`src/rtl/fibo_seq.sv`:
```
// Fibonacci membership test: walks the sequence from F(0) until it meets or
// passes the captured value, then reports the match flag and the stop index.
//
// state | meaning
// IDLE  | waiting for start; results from the last run are held
// RUN   | stepping (a, b) along the sequence, one term per clock
module fibo_seq #(
    parameter int WIDTH = 8,
    parameter int IDXW  = 4
) (
    input  logic             clk,
    input  logic             rst_n,
    input  logic             start,
    input  logic [WIDTH-1:0] in_val,
    output logic             busy,
    output logic             done,
    output logic             is_fib,
    output logic [IDXW-1:0]  fib_index
);

    typedef enum logic {IDLE, RUN} state_t;

    localparam int AW = WIDTH + 2;
    localparam logic [AW-1:0]   A_ONE   = 1;
    localparam logic [IDXW-1:0] IDX_ONE = 1;

    state_t           state;
    logic [WIDTH-1:0] x;
    logic [AW-1:0]    a;
    logic [AW-1:0]    b;
    logic [IDXW-1:0]  idx;
    logic [AW-1:0]    x_ext;

    // Two guard bits keep a and b from wrapping before a overtakes x.
    assign x_ext = {2'b00, x};

    always_ff @(posedge clk or negedge rst_n) begin
        if (!rst_n) begin
            state     <= IDLE;
            busy      <= 1'b0;
            done      <= 1'b0;
            is_fib    <= 1'b0;
            fib_index <= '0;
            x         <= '0;
            a         <= '0;
            b         <= A_ONE;
            idx       <= '0;
        end else begin
            done <= 1'b0;
            case (state)
                IDLE: begin
                    if (start) begin
                        x     <= in_val;
                        a     <= '0;
                        b     <= A_ONE;
                        idx   <= '0;
                        busy  <= 1'b1;
                        state <= RUN;
                    end
                end
                RUN: begin
                    if (a == x_ext) begin
                        is_fib    <= 1'b1;
                        fib_index <= idx;
                        done      <= 1'b1;
                        busy      <= 1'b0;
                        state     <= IDLE;
                    end else if (a > x_ext) begin
                        is_fib    <= 1'b0;
                        fib_index <= idx;
                        done      <= 1'b1;
                        busy      <= 1'b0;
                        state     <= IDLE;
                    end else begin
                        a   <= b;
                        b   <= a + b;
                        idx <= idx + IDX_ONE;
                    end
                end
                default: begin
                    busy  <= 1'b0;
                    state <= IDLE;
                end
            endcase
        end
    end

endmodule

```
`config.mk`:
```
export PLATFORM = ihp-sg13g2
export DESIGN_NAME = fibo_seq
export DESIGN_NICKNAME = d
export VERILOG_FILES = /design/src/rtl/fibo_seq.sv
export SDC_FILE = /design/constraint.sdc
export NUM_CORES = 1
export LEC_CHECK = 0
export BUFFER_PORTS_ARGS = -buffer_cell sg13g2_buf_2
export CAP_MARGIN = 40
export CORE_MARGIN = 22
export CORE_UTILIZATION = 40
export DETAILED_ROUTE_END_ITERATION = 16
export PLACE_DENSITY = 0.56
export RECOVER_POWER = 50
export SLEW_MARGIN = 20
export SYNTH_ARGS = -nofsm -noshare
export SYNTH_HDL_FRONTEND = slang
export SYNTH_SLANG_ARGS = --single-unit
export TNS_END_PERCENT = 5
```
`constraint.sdc`:
```
create_clock -name clk -period 1.45 [get_ports clk]
set_input_delay 0.2175 -clock clk [delete_from_list [all_inputs] [get_ports clk]]
set_output_delay 0.2175 -clock clk [all_outputs]
set_load 0.01 [all_outputs]
```
==> results of run 1 <==
-- cells in the mapped netlist --
cell type  number
inv_1          14
or3_1           1
nand3b_1        1
nand3_1        14
nor2b_1        10
nor3_1         13
xor2_1          3
and3_1          3
a21oi_1         5
o21ai_1        28
or4_1           2
nor2_2          2
buf_2           1
buf_4           1
mux2_1         13
nor2b_2         2
nand2b_1        9
xnor2_1         9
nor4_1          4
a221oi_1        4
or2_1           3
a21o_1         10
buf_8           2
dfrbpq_1       40
nor3_2          1
a22oi_1         5
nor2_1         12
nand4_1         2
buf_1           4
and2_1          3
nand2_1        24
-- cell families (layout without fill, tap and decap cells) --
group | count (synthesis) | count (layout) | synth area share
AOI/OAI and AO/OA | 52 | 52 | 0.133
xor gates and xnor gates | 12 | 12 | 0.0431
buffers and inverters | 22 | 75 | 0.0436
DFF | 40 | 40 | 0.485
muxes | 13 | 13 | 0.0584
and+or+nand+nor | 106 | 106 | 0.236
-- sequential cells by signal, summed over array words and instances, names as in the netlist --
name and flops:
state 1, b 10, idx 4, x 8, fib_index 4, done 1, a 10, is_fib 1
busy 1
-- metal layers --
layer   vias up  routed length [um]
Metal1      995                   -
Metal2      800                3560
Metal3       16                3440
Metal4        0                  63
Metal5        -                   0
-- how the worst min path moves through the flow --
stage	end	slack [ps]	depth (start not counted)
3_3_place_gp	is_fib$_DFFE_PN0P_	270	2
4_1_cts	x[7]$_DFFE_PN0P_	170	2
6_report	x[6]$_DFFE_PN0P_	180	2
3_5_place_dp	is_fib$_DFFE_PN0P_	290	2
2_1_floorplan	idx[2]$_DFFE_PN0P_	280	1
5_1_grt	x[6]$_DFFE_PN0P_	150	2
-- critical path: cells and delay by family, from the launching register on --
family           cells  cell delay, ps
XOR/XNOR             1             120
AND/OR/NAND/NOR      2             320
AO/OA/AOI/OAI        5             650
flip-flops           1             210
-- layout by cell type (no fill, tap or decap), drive strengths merged, types with 12 or more instances in the layout --
cell	netlist	final
inv	14	14
dfrbpq	40	40
nor2	14	14
nor3	14	14
nand3	14	14
mux2	13	13
o21ai	28	28
nand2	24	24
nor2b	12	12
buf	8	61
-- layout make-up --
type                            count  area share
Sequential cell                    40       0.434
Multi-Input combinational cell    183       0.423
Timing Repair Buffer               52      0.0980
Clock buffer                        9      0.0288
Inverter                           14      0.0168
-- through the flow --
stage	total power [W]	utilization	TNS, ps	setup slack (ps)	cell area (um^2)
after floorplan	0.00358	-	0	142	4040
after global placement	0.00411	0.443	0	4.06	4370
after detailed placement	0.00411	0.443	-26.0	-10.1	4370
after CTS	0.00460	0.457	-46.4	-25.5	4510
after global routing	0.00492	0.460	-255	-48.5	4540
final	0.00463	0.460	0	49.0	4540
-- timing repair --
item                       4_1_cts  5_1_grt
setup buffers                    0        2
resized for setup                1       11
pin swaps                        0        9
setup endpoints to repair        7       19
-- power breakdown --
group | internal [W] | total (W) | switching (W)
Sequential | 0.00210 | 0.00234 | 0.000240
Clock | 0.000227 | 0.000473 | 0.000246
Combinational | 0.000880 | 0.00182 | 0.000938
==> out/metrics.yaml, run 1 <==
ys_types: 31
nets: 311
ctsRootBufferMaster: "buf_4"
grt_max_degree: 9
p_leak_nw: 350
crit_type: "reg2reg"
core_um2: 9860
dp_cells: 287
cp_common_cell: "a21o_1"
drv_fanout: 0
drive_above_1_share: 0.154
status: "complete, no violations"
placementRows: 26
nFillCells: 615
critPathLaunchType: "flip-flop"
holdWs_ps: 182
clock_skew_ps: 6.29
max_cap_viol_count: 0
cts_tree: "done"
initial_core_util: 0.410
regArea_um2: 1970
holdCritPathClass: "in2reg"
slowest_stage: "dfrbpq_1"
dp_hpwl_um: 5380
ys_warn_count: 1
required_ps: 1570
cts_sinks: 40
nWellTaps: 0
fin_crit_ps: 1400
grt_most_used_layer: "Metal2"
use_metal4: 0
route.final.wire_length_um: 7060
cts_made_buffers: 9
layout.cells.non_filler: 298
grt_remaining_overflow: 0
drt_iter0_markers: 60
netlist.area_leader.share: 0.485
die_h_um: 144
drv_slew: 0
post-synth-top-area-cell: "dfrbpq_1"
die_area_um2: 20900
cts_hold_buf: 0
tightest_slew_ps: 243
slowest_delay_ps: 210
critPathLaunch: "a[1]$_DFFE_PN0P_"
rsz0062_at_grt: "true"
r2r-start: "a[1]$_DFFE_PN0P_"
path_cells: "or2_1 -> a21o_1 -> a21o_2 -> nor4_1 -> o21ai_1 -> xnor2_1 -> a21o_1 -> a21o_1"
relSlewSlack: 0.903
antenna_left: 0
vias: 1811
clock_path_buffers: 2
viasPerCell: 6.08
rr_endpoint: "b[6]$_DFFE_PN0P_"
pin_count: 18
antenna_cells: 0
metal2_usage: 0.116
synth_nets: 256
dieWidth_um: 144
r2r_slack_ps: 50
clk_pin_slew_worst_paths_ps: 40
max_freq_ghz: 0.714
fin_crit_sh: 0.966
ys_ff_latch: 40
syn_avg_cell_area_um2: 16.5
hold_viol: 0
ff2ff_path_depth: 8
place.gp.congestion: 0.491
syn_inst: 245
track_usage: 0.0486
area_growth_pct: 12.3
hold_start: "in_val[6]"
grt_pass1_wl_um: 11400
synthTopCellsByArea: "dfrbpq_1 49%, o21ai_1 6.3%, mux2_1 5.8%, nand2_1 4.3%, xnor2_1 3.2%"
routedWlPerCell_um: 23.7
vdd_drop_max_mv: 12.5
multi_input_area_um2: 1920
finalSetupViolations: 0
crit_end: "b[6]$_DFFE_PN0P_"
end_kind: "flip-flop"
cts_max_level: 3
syn-cell-area_um2: 4040
antenna_found_initial: 0
clk_latency_ps: 230
numPortBuffers: 17
grt_pass1_vias: 1891
arrival_ps: 1520
first_pass_iters: 4
drc: 0
path_max_fanout: 5
yosysSeqAreaShare: 0.485
power_density_nw_per_um2: 1020
grt_use_metal3: 0.0826
(Power assumes the default switching activity.)
==> run 2: changes to the inputs <==
- ABC_AREA: default -> 1
- CORE_MARGIN: 22 -> default
- PLACE_DENSITY: 0.56 -> default
==> out/metrics.yaml, run 2 <==
status: "complete, no violations"
cts_made_buffers: 9  # unchanged
relSlewSlack: 0.906  # +0.00288
clk_pin_slew_worst_paths_ps: 40  # about the same
nWellTaps: 0  # unchanged
initial_core_util: 0.413  # +0.00369
syn_avg_cell_area_um2: 16.0  # -3.1%
holdCritPathClass: "in2reg"
critPathLaunchType: "flip-flop"
yosys-top-cells-count: "40 x dfrbpq_1, 40 x o21ai_1, 29 x nand2_1, 27 x inv_1, 24 x nand2_2"
first_pass_iters: 4  # unchanged
die_h_um: 132  # -8.6%
grt_pass1_wl_um: 9270  # -19%
drv_fanout: 0  # unchanged
ctsRootBufferMaster: "buf_4"
regArea_um2: 1970  # about the same
synth_comb_area_leader: "simple AND/OR/NAND/NOR gates"
fin_crit_sh: 0.954  # -0.0120
clock_skew_ps: 5.22  # -1.07 ps
placementRows: 25  # -3.8%
max_freq_ghz: 0.723  # +1.3%
grt_remaining_overflow: 0  # unchanged
path_max_fanout: 5  # unchanged
synthTopCellsByArea: "dfrbpq_1 52%, o21ai_1 9.6%, nand2_2 6.9%, nand2_1 5.6%, inv_1 3.9%"
hold_depth: 3  # +1
p_leak_nw: 325  # -7.1%
most-common-layout-cells: "40 x o21ai_1, 35 x dfrbpq_1, 28 x nand2_1, 27 x inv_1, 26 x buf_1"
layout_commonest_cell: "o21ai_1"
metal3WireLength_um: 2660  # -23%
ys_ff_latch: 40  # unchanged
wl_metal4_um: 47  # -25%
fin_crit_ps: 1380  # -17.4 ps
ff2ff_path_depth: 13  # +5
dp_hpwl_um: 4460  # -17%
rsz0062_at_grt: "true"
cts_max_level: 3  # unchanged
p_sw_frac: 0.326  # +0.0185
p_total_w: 0.00476  # +3.0%
drv_slew: 0  # unchanged
netlist.area_leader.share: 0.520  # +0.0348
drive_above_1_share: 0.274  # +0.120
synth_nets: 247  # -3.5%
required_ps: 1550  # -20 ps
end_kind: "flip-flop"
ys_types: 27  # -13%
cts_tree: "done"
antenna_cells: 0  # unchanged
holdWs_ps: 152  # -29.8 ps
power_density_nw_per_um2: 1120  # +9.7%
reg_top3: "a: 10 flops, b: 10 flops, x: 8 flops"
crit_type: "reg2reg"
clk_latency_ps: 230  # about the same
post-synth-top-area-cell: "dfrbpq_1"
finalSetupViolations: 0  # unchanged
syn_inst: 236  # -3.7%
core_um2: 9120  # -7.5%
numPortBuffers: 17  # unchanged
cts_sinks: 40  # unchanged
drc: 0  # unchanged
viasPerCell: 5.47  # -10%
muxShareOfSynthArea: 0.0193  # -0.0391
clock_power_share: 0.097  # -0.005
ys_warn_count: 1  # unchanged
power.switching_w: 0.00155  # +9.2%
nFillCells: 545  # -11%
synth_compound_area_frac: 0.133  # -0.000516
antenna_found_initial: 0  # unchanged
track_usage: 0.0481  # -0.000513
pin_count: 18  # unchanged
hold_viol: 0  # unchanged
place.gp.congestion: 0.438  # -11%
synth-simple-area-share: 0.219  # -0.0177
vias: 1575  # -13%
syn-cell-area_um2: 3770  # -6.7%
nets: 301  # -3.2%
multi_input_area_um2: 1520  # -21%
grt_max_degree: 9  # unchanged
wirelength_metal2_um: 3050  # -14%
max_cap_viol_count: 0  # unchanged
arrival_ps: 1480  # -40 ps
p_seq_frac: 0.503  # -0.002
area_growth_pct: 13.0
yosysSeqAreaShare: 0.520  # +0.0348
combPwrFrac: 0.400  # +0.007
clock_path_buffers: 2  # unchanged
tightest_slew_ps: 236  # -7.22 ps
p_int_w: 0.00321  # +0.22%
synthFlopType: "dfrbpq_1"
drt_iter0_markers: 140  # +130%
dieWidth_um: 132  # -8.6%
antenna_left: 0  # unchanged
cts_hold_buf: 0  # unchanged
route.final.wire_length_um: 5750  # -19%
synth-xor-area-share: 0.0308  # -0.0123
routedWlPerCell_um: 20.0  # -16%
die_area_um2: 17400  # -16%
grt_pass1_vias: 1658  # -12%
vdd_drop_max_mv: 9.30  # -26%
[run 2: routing by layer]
| layer | track usage | share of wire | vias to the layer above |
|---|---|---|---|
| Metal1 | - | - | 895 |
| Metal2 | 0.120 | 0.53 | 670 |
| Metal3 | 0.0780 | 0.46 | 10 |
| Metal4 | 0 | 0.0082 | 0 |
| Metal5 | 0 | 0 | - |
[run 2: cells by family after synthesis]
kind of cell,count (synthesis)
AOI/OAI and AO/OA,54
xor gates and xnor gates,8
buffers and inverters,41
DFF,40
muxes,4
and+or+nand+nor,89
[run 2: timing repair]
action / 4_1_cts / 5_1_grt
endpoints found under the setup margin: 0 / 23
setup buffers: 0 / 1
hold endpoints to repair: 0 / 0
resized for setup: 0 / 10
[run 2: critical path, stage by stage, from the launching register on]
cell	delay, ps
dfrbpq_2	190
inv_4	30
nand2_2	30
o21ai_1	80
nor3_2	110
nand3_1	100
nor4_2	120
o21ai_1	70
nand3_1	70
nor2_2	50
nor2_2	110
buf_2	140
a21oi_1	60
a21oi_1	90
[run 2: area by class of cell]
| type | instances | area share |
|---|---|---|
| Clock buffer | 9 | 0.0307 |
| Timing Repair Buffer | 48 | 0.0972 |
| Inverter | 36 | 0.0524 |
| Sequential cell | 40 | 0.462 |
| Multi-Input combinational cell | 155 | 0.357 |
[run 2: path summary, 6_finish.rpt]
| path | startpoint | end | slack, ps |
|---|---|---|---|
| setup / recovery | x[5]$_DFFE_PN0P_ | idx[1]$_DFFE_PN0P_ | 70 |
| hold / removal | in_val[6] | x[6]$_DFFE_PN0P_ | 150 |
| setup reg to reg | x[5]$_DFFE_PN0P_ | idx[1]$_DFFE_PN0P_ | 70 |
| hold reg to reg | fib_index[3]$_DFFE_PN0P_ | fib_index[3]$_DFFE_PN0P_ | 290 |
| max in group asynchronous | rst_n | b[4]$_DFFE_PN0P_ | 690 |
| min in group asynchronous | rst_n | state$_DFF_PN0_ | 350 |
[run 2: through the flow]
stage	utilization	worst slack [ps]	TNS, ps	cell area [um^2]	cells
final	0.467	66.5	0	4260	288
after global placement	0.450	71.3	0	4100	278
after floorplan	-	122	0	3770	236
after detailed placement	0.450	34.4	0	4100	278
after global routing	0.467	-68.9	-673	4260	288
after CTS	0.464	11.2	0	4230	287
[run 2: power by group through the flow]
stage | logic (W) | clock network (W) | registers [W]
after floorplan | 0.00132 | 0 | 0.00241
after global placement | 0.00184 | 0 | 0.00239
after detailed placement | 0.00188 | 0 | 0.00241
after CTS | 0.00189 | 0.000480 | 0.00239
after global routing | 0.00215 | 0.000530 | 0.00244
final | 0.00190 | 0.000464 | 0.00240
==> run 3: changes to the inputs <==
- CORE_UTILIZATION: 40 -> 63
- PLACE_DENSITY: default -> 0.86
- clock period: 1.45 -> 1.8 ns (I/O delays scaled with it)
==> out/metrics.yaml, run 3 (synthesis results as in run 2) <==
status: "complete, no violations"
vdd_drop_max_mv: 6.32  # -32%
max_cap_viol_count: 0  # unchanged
cts_max_level: 3  # unchanged
fin_ws_ps: 194  # +128 ps
ctsRootBufferMaster: "buf_4"
die_h_um: 112  # -15%
clk_latency_ps: 230  # about the same
clock_skew_ps: 9.34  # +4.12 ps
placementRows: 20  # -20%
drv_slew: 0  # unchanged
initial_core_util: 0.649  # +0.236
track_usage: 0.0688  # +0.0207
viasPerCell: 5.76  # +5.3%
hold_depth: 3  # unchanged
required_ps: 1900  # +350 ps
place.gp.congestion: 0.450  # +2.9%
rsz0062_at_grt: "false"
clock_path_buffers: 2  # unchanged
slowest_delay_ps: 220  # +30 ps
clock_power_share: 0.100  # +0.003
postCtsSetupBuffers: 0  # unchanged
hold_viol: 0  # unchanged
drv_fanout: 0  # unchanged
grt_max_degree: 9  # unchanged
drive_above_1_share: 0.243  # -0.0317
vias: 1567  # -0.51%
holdCritPathClass: "in2reg"
end_kind: "flip-flop"
die_area_um2: 12600  # -28%
drt_iter0_markers: 84  # -40%
reg_top3: "a: 10 flops, b: 10 flops, x: 8 flops"
cts_sinks: 40  # unchanged
power_density_nw_per_um2: 895  # -20%
antenna_left: 0  # unchanged
dp_cells: 263  # -5.4%
ff2ff_path_depth: 13  # unchanged
routedWlPerCell_um: 20.6  # +3.2%
max_freq_ghz: 0.623  # -14%
cts_tree: "done"
finalSetupViolations: 0  # unchanged
path_cells: "nor2_2 -> inv_1 -> nor3_2 -> and2_2 -> inv_2 -> nor4_2 -> o21ai_1 -> nand3_1 -> nor2_2 -> nor2_2 -> buf_1 -> a21oi_1 -> a21oi_1"
cts_made_buffers: 9  # unchanged
relSlewSlack: 0.904  # -0.00238
setup_tns_ps: 0  # unchanged
slowest_stage: "dfrbpq_1"
grt_pass1_vias: 1587  # -4.3%
combPwrFrac: 0.360  # -0.040
cp_common_cell: "nor2_2"
numPortBuffers: 17  # unchanged
p_leak_nw: 132  # -59%
nets: 285  # -5.3%
pin_count: 18  # unchanged
nWellTaps: 0  # unchanged
grt_remaining_overflow: 0  # unchanged
p_int_w: 0.00244  # -24%
core_um2: 5810  # -36%
path_max_fanout: 6  # +1
drc: 0  # unchanged
most-common-layout-cells: "40 x o21ai_1, 39 x dfrbpq_1, 29 x nand2_1, 27 x inv_1, 24 x nand2_2"
tightest_slew_ps: 242  # +5.97 ps
antenna_found_initial: 0  # unchanged
fin_crit_ps: 1610  # +222 ps
p_seq_frac: 0.540  # +0.037
critPathLaunchType: "flip-flop"
first_pass_iters: 4  # unchanged
grt_pass1_wl_um: 9430  # +1.7%
power.switching_w: 0.00122  # -21%
holdWs_ps: 212  # +59.4 ps
arrival_ps: 1710  # +230 ps
dieWidth_um: 112  # -15%
fin_crit_sh: 0.892  # -0.0621
clk_pin_slew_worst_paths_ps: 50  # about the same
p_sw_frac: 0.335  # +0.00828
route.final.wire_length_um: 5600  # -2.6%
layout.cells.non_filler: 272  # -5.6%
dp_hpwl_um: 4360  # -2.4%
crit_type: "reg2reg"
dp_slack_ps: 167  # +132 ps
layout_commonest_cell: "o21ai_1"
antenna_cells: 0  # unchanged
area_growth_pct: 8.47
==> run 3: cell count changes in the layout (fill, tap and decap cells not counted), sizes merged <==
cell	previous run	this run
buf	57	41
==> run 3: path summary, 6_finish.rpt <==
check | slack [ps] | end | startpoint
worst max-delay path | 190 | idx[2]$_DFFE_PN0P_ | a[8]$_DFFE_PN0P_
worst min-delay path | 210 | x[6]$_DFFE_PN0P_ | in_val[6]
worst max register to register | 190 | idx[2]$_DFFE_PN0P_ | a[8]$_DFFE_PN0P_
worst min register to register | 290 | fib_index[3]$_DFFE_PN0P_ | fib_index[3]$_DFFE_PN0P_
max in group asynchronous | 990 | done$_DFF_PN0_ | rst_n
min in group asynchronous | 290 | b[2]$_DFFE_PN0P_ | rst_n
==> run 3: routing by layer <==
| layer | global-route usage | vias up | wire [um] |
|---|---|---|---|
| Metal1 | - | 870 | - |
| Metal2 | 0.187 | 672 | 3160 |
| Metal3 | 0.0994 | 25 | 2310 |
| Metal4 | 0 | 0 | 134 |
| Metal5 | 0 | - | 0 |
==> run 3: what timing repair did <==
action                                  in CTS  in global routing
gates resized for setup                      0                  2
endpoints found under the hold margin        0                  0
hold buffers                                 0                  0
endpoints found under the setup margin       0                  8
==> run 3: power groups by stage <==
stage / Combinational (W) / Sequential (W) / Clock, W
final: 0.00132 / 0.00198 / 0.000366
after CTS: 0.00132 / 0.00198 / 0.000374
after global routing: 0.00150 / 0.00201 / 0.000409
after global placement: 0.00127 / 0.00197 / 0
after floorplan: 0.00106 / 0.00194 / 0
after detailed placement: 0.00131 / 0.00199 / 0
==> run 3: layout make-up <==
class,instances,area [um^2]
Multi-Input combinational cell,155,1510
Sequential cell,40,1960
Inverter,36,223
Clock buffer,9,131
Fill cell,268,1720
Timing Repair Buffer,32,259
==> run 3: through the flow <==
step | utilization | total power (W) | cell area, um^2
global route | 0.704 | 0.00393 | 4090
floorplan | - | 0.00301 | 3770
global placement | 0.682 | 0.00324 | 3960
detailed placement | 0.682 | 0.00330 | 3960
CTS | 0.705 | 0.00367 | 4090
finish | 0.704 | 0.00366 | 4090
==> run 3: worst max-delay path, delay by kind of cell (launching register included) <==
| kind | cells | cell delay, ps |
|---|---|---|
| compound gates | 3 | 250 |
| buf+inv | 3 | 260 |
| flops | 1 | 220 |
| simple gates | 7 | 750 |
